--- src/rtl/weight_buf_if.sv ---
// weight_buf_if: load, stream and random-read signals of the kernel weight buffer
interface weight_buf_if #(parameter int ROWS = 8, parameter int WW = 8);
  localparam int RW = 9 * WW;
  localparam int AW = $clog2(ROWS);
  localparam int CW = $clog2(ROWS + 1);
  logic          load_start;
  logic          wr_en;
  logic [AW-1:0] wr_addr;
  logic [RW-1:0] wr_data;
  logic          stream_start;
  logic          out_ready;
  logic          out_valid;
  logic [RW-1:0] out_data;
  logic [AW-1:0] out_row;
  logic          stream_done;
  logic          rd_en;
  logic [AW-1:0] rd_addr;
  logic          rd_valid;
  logic [RW-1:0] rd_data;
  logic [CW-1:0] fill_count;
  logic          full;
  logic [1:0]    state;
  modport master (
    output load_start, wr_en, wr_addr, wr_data, stream_start, out_ready, rd_en, rd_addr,
    input  out_valid, out_data, out_row, stream_done, rd_valid, rd_data, fill_count, full, state
  );
  modport slave (
    input  load_start, wr_en, wr_addr, wr_data, stream_start, out_ready, rd_en, rd_addr,
    output out_valid, out_data, out_row, stream_done, rd_valid, rd_data, fill_count, full, state
  );
endinterface

--- src/rtl/weight_buf.sv ---
// weight_buf: kernel row store with load tracking, sequential row streaming and random reads
module weight_buf #(
  parameter int ROWS = 8,
  parameter int WW   = 8
) (
  input logic        clk,
  input logic        rst,
  weight_buf_if.slave b
);
  localparam int RW = 9 * WW;
  localparam int AW = $clog2(ROWS);
  localparam int CW = $clog2(ROWS + 1);
  typedef enum logic [1:0] {IDLE, LOAD, READY, STREAM} st_t;
  st_t           st;
  logic [RW-1:0] mem [ROWS];
  logic [ROWS-1:0] vld, vld_n;
  logic [CW-1:0] cnt, cnt_n;
  logic          wr_ok, fresh, ov, done, rv;
  logic [RW-1:0] odata, rdata;
  logic [AW-1:0] orow, nrow;
  assign b.state       = st;
  assign b.fill_count  = cnt;
  assign b.full        = cnt == CW'(ROWS);
  assign b.out_valid   = ov;
  assign b.out_data    = odata;
  assign b.out_row     = orow;
  assign b.stream_done = done;
  assign b.rd_valid    = rv;
  assign b.rd_data     = rdata;
  // a write landing with load_start is the first row of the new load
  always_comb begin
    wr_ok = b.wr_en && (b.load_start || st == LOAD);
    fresh = b.load_start || !vld[b.wr_addr];
    cnt_n = (b.load_start ? '0 : cnt) + CW'(wr_ok && fresh);
    vld_n = (b.load_start ? '0 : vld) | (wr_ok ? ROWS'(1) << b.wr_addr : '0);
    nrow  = orow + AW'(1);
  end
  always_ff @(posedge clk or posedge rst) begin
    if (rst) begin
      st    <= IDLE;
      vld   <= '0;
      cnt   <= '0;
      ov    <= 1'b0;
      odata <= '0;
      orow  <= '0;
      done  <= 1'b0;
      rv    <= 1'b0;
      rdata <= '0;
      for (int i = 0; i < ROWS; i++) mem[i] <= '0;
    end else begin
      done <= 1'b0;
      rv   <= 1'b0;
      vld  <= vld_n;
      cnt  <= cnt_n;
      if (wr_ok) mem[b.wr_addr] <= b.wr_data;
      if (b.load_start) begin
        st <= cnt_n == CW'(ROWS) ? READY : LOAD;
        ov <= 1'b0;
      end else begin
        case (st)
          IDLE: ;
          LOAD: if (cnt_n == CW'(ROWS)) st <= READY;
          READY: begin
            if (b.rd_en) begin
              rv    <= 1'b1;
              rdata <= mem[b.rd_addr];
            end
            if (b.stream_start) begin
              st    <= STREAM;
              ov    <= 1'b1;
              orow  <= '0;
              odata <= mem[0];
            end
          end
          STREAM: if (ov && b.out_ready) begin
            if (orow == AW'(ROWS - 1)) begin
              ov   <= 1'b0;
              done <= 1'b1;
              st   <= READY;
            end else begin
              orow  <= nrow;
              odata <= mem[nrow];
            end
          end
          default: ;
        endcase
      end
    end
  end
endmodule

--- src/flat_wrapper.sv ---
// flat-port wrapper written by rule: the top's interface ports become plain ports
module weight_buf_flat 
#(
  parameter int ROWS = 8,
  parameter int WW   = 8
)
  (clk, rst, b_load_start, b_wr_en, b_wr_addr, b_wr_data, b_stream_start, b_out_ready, b_rd_en, b_rd_addr, b_out_valid, b_out_data, b_out_row, b_stream_done, b_rd_valid, b_rd_data, b_fill_count, b_full, b_state);
  weight_buf_if #(.ROWS(ROWS), .WW(WW)) b_i ();
  input logic clk;
  input logic rst;
  input wire logic [$bits(b_i.load_start)-1:0] b_load_start;
  input wire logic [$bits(b_i.wr_en)-1:0] b_wr_en;
  input wire logic [$bits(b_i.wr_addr)-1:0] b_wr_addr;
  input wire logic [$bits(b_i.wr_data)-1:0] b_wr_data;
  input wire logic [$bits(b_i.stream_start)-1:0] b_stream_start;
  input wire logic [$bits(b_i.out_ready)-1:0] b_out_ready;
  input wire logic [$bits(b_i.rd_en)-1:0] b_rd_en;
  input wire logic [$bits(b_i.rd_addr)-1:0] b_rd_addr;
  output wire logic [$bits(b_i.out_valid)-1:0] b_out_valid;
  output wire logic [$bits(b_i.out_data)-1:0] b_out_data;
  output wire logic [$bits(b_i.out_row)-1:0] b_out_row;
  output wire logic [$bits(b_i.stream_done)-1:0] b_stream_done;
  output wire logic [$bits(b_i.rd_valid)-1:0] b_rd_valid;
  output wire logic [$bits(b_i.rd_data)-1:0] b_rd_data;
  output wire logic [$bits(b_i.fill_count)-1:0] b_fill_count;
  output wire logic [$bits(b_i.full)-1:0] b_full;
  output wire logic [$bits(b_i.state)-1:0] b_state;
  assign b_i.load_start = b_load_start;
  assign b_i.wr_en = b_wr_en;
  assign b_i.wr_addr = b_wr_addr;
  assign b_i.wr_data = b_wr_data;
  assign b_i.stream_start = b_stream_start;
  assign b_i.out_ready = b_out_ready;
  assign b_i.rd_en = b_rd_en;
  assign b_i.rd_addr = b_rd_addr;
  assign b_out_valid = b_i.out_valid;
  assign b_out_data = b_i.out_data;
  assign b_out_row = b_i.out_row;
  assign b_stream_done = b_i.stream_done;
  assign b_rd_valid = b_i.rd_valid;
  assign b_rd_data = b_i.rd_data;
  assign b_fill_count = b_i.fill_count;
  assign b_full = b_i.full;
  assign b_state = b_i.state;
  weight_buf #(.ROWS(ROWS), .WW(WW)) u_core (.clk(clk), .rst(rst), .b(b_i));
endmodule
--- config.mk ---
export PLATFORM = asap7
export DESIGN_NAME = weight_buf_flat
export DESIGN_NICKNAME = d
export VERILOG_FILES = /design/src/rtl/weight_buf_if.sv /design/src/rtl/weight_buf.sv /design/src/flat_wrapper.sv
export SDC_FILE = /design/constraint.sdc
export NUM_CORES = 2
export LEC_CHECK = 0
export BUFFER_PORTS_ARGS = -buffer_cell BUFx2_ASAP7_75t_R
export CORE_ASPECT_RATIO = 0.8
export CORE_UTILIZATION = 40
export CORNER = TC
export DETAILED_ROUTE_END_ITERATION = 16
export GPL_ROUTABILITY_DRIVEN = 0
export PLACE_DENSITY = 0.68
export SYNTH_ARGS = -nofsm -noshare
export SYNTH_HDL_FRONTEND = slang
export SYNTH_SLANG_ARGS = --single-unit
--- constraint.sdc ---
# times in ps, capacitances in fF
create_clock -name clk -period 2140 [get_ports clk]
set_input_delay 214 -clock clk [delete_from_list [all_inputs] [get_ports clk]]
set_output_delay 214 -clock clk [all_outputs]
set_load 5 [all_outputs]
Yosys cells after proc, flatten, opt, wreduce, memory -nomap -nowiden
Cells that the tools add are included.
{"block": "word_totals", "ff_bits": 740, "input_bits": 85, "output_inout_bits": 157, "wordCells": 98}
{"block": "classes", "addsub": 2, "order_cmp": 5, "n_eq_ne": 13, "shifts": 1, "mux": 41, "n_bitwise": 5, "n_reduce_logical": 14}
{"operator": "$bwmux 576", "count": 1}
{"operator": "$mux 72", "count": 8}
{"operator": "$bmux 72 s3", "count": 2}
{"operator": "$demux 72 s3", "count": 1}
{"operator": "$pmux 72 s2", "count": 1}
{"operator": "$mux 8", "count": 2}
{"operator": "$ge 4x4->1 const B", "count": 3}
{"operator": "$mux 1", "count": 12}
{"operator": "$mux 2", "count": 6}
{"operator": "$not 3->4", "count": 3}
{"operator": "$reduce_and 5->1", "count": 2}
{"operator": "$mux 3", "count": 3}
{"operator": "$eq 4x4->1 const B", "count": 2}
{"operator": "$or 8x8->8", "count": 1}
{"operator": "$shl 1x3->8 const A", "count": 1}
{"operator": "$ne 3x2->1 const B", "count": 2}
{"operator": "$ne 3x3->1 const B", "count": 2}
{"operator": "$pmux 2 s3", "count": 1}
{"operator": "$pmux 3 s2", "count": 1}
{"operator": "$add 4x1->4", "count": 1}
{"operator": "$eq 2x2->1 const B", "count": 2}
{"operator": "$logic_and 1x1->1", "count": 4}
{"operator": "$lt 3x4->1 const B", "count": 1}
{"operator": "$lt 4x1->1 const B", "count": 1}
{"operator": "16 further kinds", "count": 18}

Logic depth before layout (Yosys ltp)
{"block": "logic_depth", "word_depth": 10, "mapped_depth": 10, "depth_no_buf": 7}

Least setup slack after synthesis
Ideal clock, no wire load.
{"block": "synth_timing", "path_type": "input port to flip-flop", "start": "in b_wr_addr[0]", "end": "reg u_core.st[0], in the netlist u_core.b.state[0]", "setup_ps": 21.2, "arrival_time_ps": 435.0, "required_time_ps": 2118.8, "path_slack_ps": 1683.9, "cell_stages": 8, "n_path_buf": 1, "cell_sequence": "BUFx6f AND2x4 AO211x2 AO33x2 OAI21x1 AO211x2 AO221x1 AO221x2"}
{"block": "synth_between", "elab_chain_len": 9, "word_cells_on_any_way": 11, "cone_classes": "1 x add/sub; 2 x eq/ne; 4 x mux; 4 x reduce/logical"}
{"element": "from (decl)", "line_no": "flat_wrapper.sv:13", "rtl": "input wire logic [$bits(b_i.wr_addr)-1:0] b_wr_addr;"}
{"element": "$bmux 1 s3 (*)", "line_no": "weight_buf.sv:33", "rtl": "fresh = b.load_start || !vld[b.wr_addr];"}
{"element": "$mux 1 (not written as such) (*)", "line_no": "weight_buf.sv:33"}
{"element": "$logic_not 1->1 (*)", "line_no": "weight_buf.sv:33"}
{"element": "$logic_or 1x1->1 (*)", "line_no": "weight_buf.sv:33"}
{"element": "$logic_and 1x1->1 (*)", "line_no": "weight_buf.sv:34", "rtl": "cnt_n = (b.load_start ? '0 : cnt) + CW'(wr_ok && fresh);"}
{"element": "$add 4x1->4 (*)", "line_no": "weight_buf.sv:34"}
{"element": "$eq 4x4->1 (*)", "line_no": "weight_buf.sv:57, weight_buf.sv:62"}
{"element": "$ne 3x3->1 (no source line) / $mux 2 (equally long branches)"}
{"element": "$reduce_and 5->1 (no source line) / $mux 2 (equally long branches)"}
{"element": "to (signal assigned)", "line_no": "weight_buf.sv:57", "rtl": "st <= cnt_n == CW'(ROWS) ? READY : LOAD;"}
{"element": "to (decl)", "line_no": "weight_buf.sv:14", "rtl": "st_t st;"}
Mark *: on every way between the ends. The rest lies on a longest branch, timed or not. The select of a mux whose other input is x is not followed.
A chain may end at the register's enable or synchronous reset.

Worst setup path in the final report
{"block": "layout_timing", "start": "in b_load_start", "end": "reg u_core.rdata[53], in the netlist u_core.b.rd_data[53]"}
{"block": "layout_between", "elab_chain_len": 2}
{"element": "from (decl)", "line_no": "flat_wrapper.sv:11", "rtl": "input wire logic [$bits(b_i.load_start)-1:0] b_load_start;"}
{"element": "$not 1->1 (no source line)"}
{"element": "$reduce_and 3->1 (no source line)"}
{"element": "to (signal assigned)", "line_no": "weight_buf.sv:66", "rtl": "rdata <= mem[b.rd_addr];"}
{"element": "to (decl)", "line_no": "weight_buf.sv:19", "rtl": "logic [RW-1:0] odata, rdata;"}
No other way between the ends.

==> results.md <==
- CTS resizes: 0
- Crit path arrival time: ~740 ps
- Root buffer cell: BUFx16f
- I/O pins: between 200 and 250
- CP Data Required Time: 2218 ps
- Distinct cells, synth: 31
- Initial Util: 40.3%
- RSZ-0062 raised after global routing: false
- Hold_sp: u_core.vld[0]$_DFF_PP0_
- Total GRT Usage: 10.7%
- Nets: approximately 5400
- Post-Synthesis Cell Area: 623 um^2
- Hold-fix buffers at CTS: 0
- Worst-path clk slew: 15 ps
- Die height: between 30 and 40 um
- WHS Path Cells: 1
- Row count: 130
- Placement Setup Slack: 1424 ps
- PnR worst setup slack: between 1000 and 1500 ps
- Tcrit/Tclk final: just over 30%
- Ys async rst share: 100%
- Total grt overflow: 0
- FMAX: 1.51 GHz
- Most common cell in the synthesized netlist: NAND2x1
- Flop-to-flop setup slack: between 1500 and 2000 ps
- Cell Area, Placed: 659 um^2
- Ys Warns: 1
- Detailed Place HPWL: 8910 um
- Drt via density: 8.11
- Total CTS buffers: 42
- Area grow syn2layout: 9.45%
- Core footprint: between 1500 and 2000 um^2
- Largest net degree at the start of global routing: between 150 and 200
- Slowest stage delay, CP: 95 ps
- Reg2reg start: u_core.b.out_row[0]$_DFFE_PP0P_
- Post-synthesis average cell area: 0.136 um^2
- Final Critical Period: 663 ps
- Num Clock Sinks: 740
- CTS tree: done
- Crit. End Element: flip-flop
- FF-to-FF End: u_core.b.out_data[35]$_DFFE_PP0P_
- Routed wire length: approximately 16000 um
- Filler instances: 7631
- Drt first-iter violations: 1338
- Cell taking the most area after synthesis: DFFASRHQNx1
- Register bit total from synthesis: 740
- Worst-margin pin slew: about 310 ps
- Final Hold Viols: 0
- CP max FO: 82
- Antenna-violating nets left: 0
- CP Class: primary input to flip-flop
- Hold Path Class: flip-flop to flip-flop
- Slew margin rel.: 3.68%
- Max_cap viols: 0
- Final Setup Violations: 0
- Post-synthesis sequential area ratio: 45.0%
- Total power: ~1.2 mW
- CP max-delay cell: AND3x1
- Clock latency on the worst-skew pair: ~90 ps
- Critical path cell sequence: BUFx2 > NOR2x1 > AND3x1 > BUFx6f > BUFx3 > OA211x2 > OR2x2
- Setup_tns: 0 ps
- Startpoint type of the worst setup path: primary input
- Area share of the largest cell type after synthesis: between 40 and 50%
- R2R cell count: 7
- # diodes: 0
- Number of global-route vias before repair: 38900
- Detailed-route via count: 45800
- WHS Endpoint: u_core.vld[0]$_DFF_PP0_
- Skew final: 9.14 ps
- Synth Flop Type: DFFASRHQNx1
- Die area: roughly 1700 um^2
- Max Slew Vio Count: 0
- Max Root-Sink Buffers: 3
- Static Leak: 484 nW
- # DRC: 0
- First-pass GRT wire length: about 23000 um
- Layout cell share with drive strength beyond 1: between 20% and 30%
- Post-synth top cells: 1068 x NAND2x1, 740 x DFFASRHQNx1, 704 x OA21x2, 506 x INVx1, 433 x OA211x2
- DR WL/cell: 2.79 um
- Die Wd: 46.1 um
- Count of input and output buffers: 241
- Post-route cell area: roughly 700 um^2
- Power Dens Cells: 1780 nW/um^2
- Drt pass-1 iters: 5
- Post-CTS Setup Bufs: 0
- H-Tree Depth: 2
- Dominant cells by area after synthesis: DFFASRHQNx1 45%, NAND2x1 15%, OA21x2 12%, OA211x2 8.1%, BUFx2 3.6%
- Outcome: completed
- Max VDD drop: 0.000706 V
- Synth Instances: between 4000 and 5000
logic make-up after synthesis:
family / count (synthesis) / share of synthesized area, %
and+or+nand+nor: 1429 / 20.1
other: 1 / 0.00702
AOI/OAI and AO/OA: 1526 / 26.4
xor gates and xnor gates: 2 / 0.0515
DFF: 740 / 45.0
buffers and inverters: 898 / 8.40
power by group:
part | total [mW] | switching, mW | leakage (nW) | internal (mW)
Sequential | 0.528 | 0.0674 | 143 | 0.460
Combinational | 0.312 | 0.136 | 305 | 0.176
Clock | 0.376 | 0.149 | 35.6 | 0.226
Total | 1.21 | 0.352 | 484 | 0.862
worst max-delay path by stage:
| stage | startpoint | to | slack (ps) | cells after the start |
|---|---|---|---|---|
| after global routing | b_load_start | u_core.b.rd_data[53]$_DFFE_PP0P_ | 1473 | 7 |
| after CTS | b_load_start | u_core.mem[319]$_DFFE_PP0P_ | 1518 | 7 |
| final | b_load_start | u_core.b.rd_data[53]$_DFFE_PP0P_ | 1477 | 7 |
| after global placement | b_load_start | u_core.b.rd_data[53]$_DFFE_PP0P_ | 1431 | 7 |
| after detailed placement | b_load_start | u_core.mem[312]$_DFFE_PP0P_ | 1424 | 7 |
| after floorplan | rst | u_core.b.fill_count[0]$_DFF_PP0_ | 895 | 1 |
critical path, delay by kind of cell:
kind | cells | cell delay [ps]
buffers and inverters | 3 | 209
and+or+nand+nor | 3 | 162
AOI/OAI and AO/OA | 1 | 77
routing by layer:
| metal | vias to the layer above | GRT usage [%] | wire, um |
|---|---|---|---|
| M1 | 16000 | - | - |
| M2 | 26100 | 27.4 | 5920 |
| M3 | 3377 | 20.6 | 7340 |
| M4 | 303 | 2.79 | 2140 |
| M5 | 2 | 1.62 | 347 |
| M6 | 2 | 0 | 0 |
| M7 | - | 0 | 3 |
cell type report:
cell class                      count  area (um^2)  share of cell area, %
Tap cell                          326         9.51                   1.39
Inverter                          509         22.5                   3.30
Tie cell                          740         32.4                   4.75
Clock inverter                     11        0.962                  0.141
Sequential cell                   740          281                   41.1
Clock buffer                       64         21.6                   3.17
Timing Repair Buffer              299         24.2                   3.56
Multi-Input combinational cell   2957          290                   42.5
layout by cell type, fill, tap and decap left out, drive strengths merged:
cell	instances
AND2	8
AND3	5
AND4	1
AO21	205
AO211	4
AO221	74
AO32	73
AO33	1
BUF	363
DFFASRHQN	740
INV	520
NAND2	1068
NOR2	152
OA21	704
OA211	433
OA31	1
OAI21	30
OAI22	1
OR2	36
OR3	155
OR4	4
TIEHI	740
XNOR2	2
registers in the layout (all words and copies together) (netlist names):
| name | flops |
|---|---|
| u_core.vld | 8 |
| u_core.b.fill_count | 4 |
| u_core.mem | 576 |
| u_core.b.state | 2 |
| u_core.b.rd_data | 72 |
| u_core.b.rd_valid | 1 |
| u_core.b.out_row | 3 |
| u_core.b.stream_done | 1 |
| u_core.b.out_data | 72 |
| u_core.b.out_valid | 1 |
stage by stage:
| step | hold WS [ps] | cells | util (%) |
|---|---|---|---|
| final | 57.2 | 5646 | 44.1 |
| after global routing | 58.6 | 5646 | 44.1 |
| after floorplan | 54.3 | 5335 | - |
| after global placement | 56.5 | 5571 | 42.6 |
| after CTS | 57.8 | 5646 | 44.1 |
| after detailed placement | 58.0 | 5571 | 42.6 |
No activity file was read; power rests on OpenSTA's default activity.
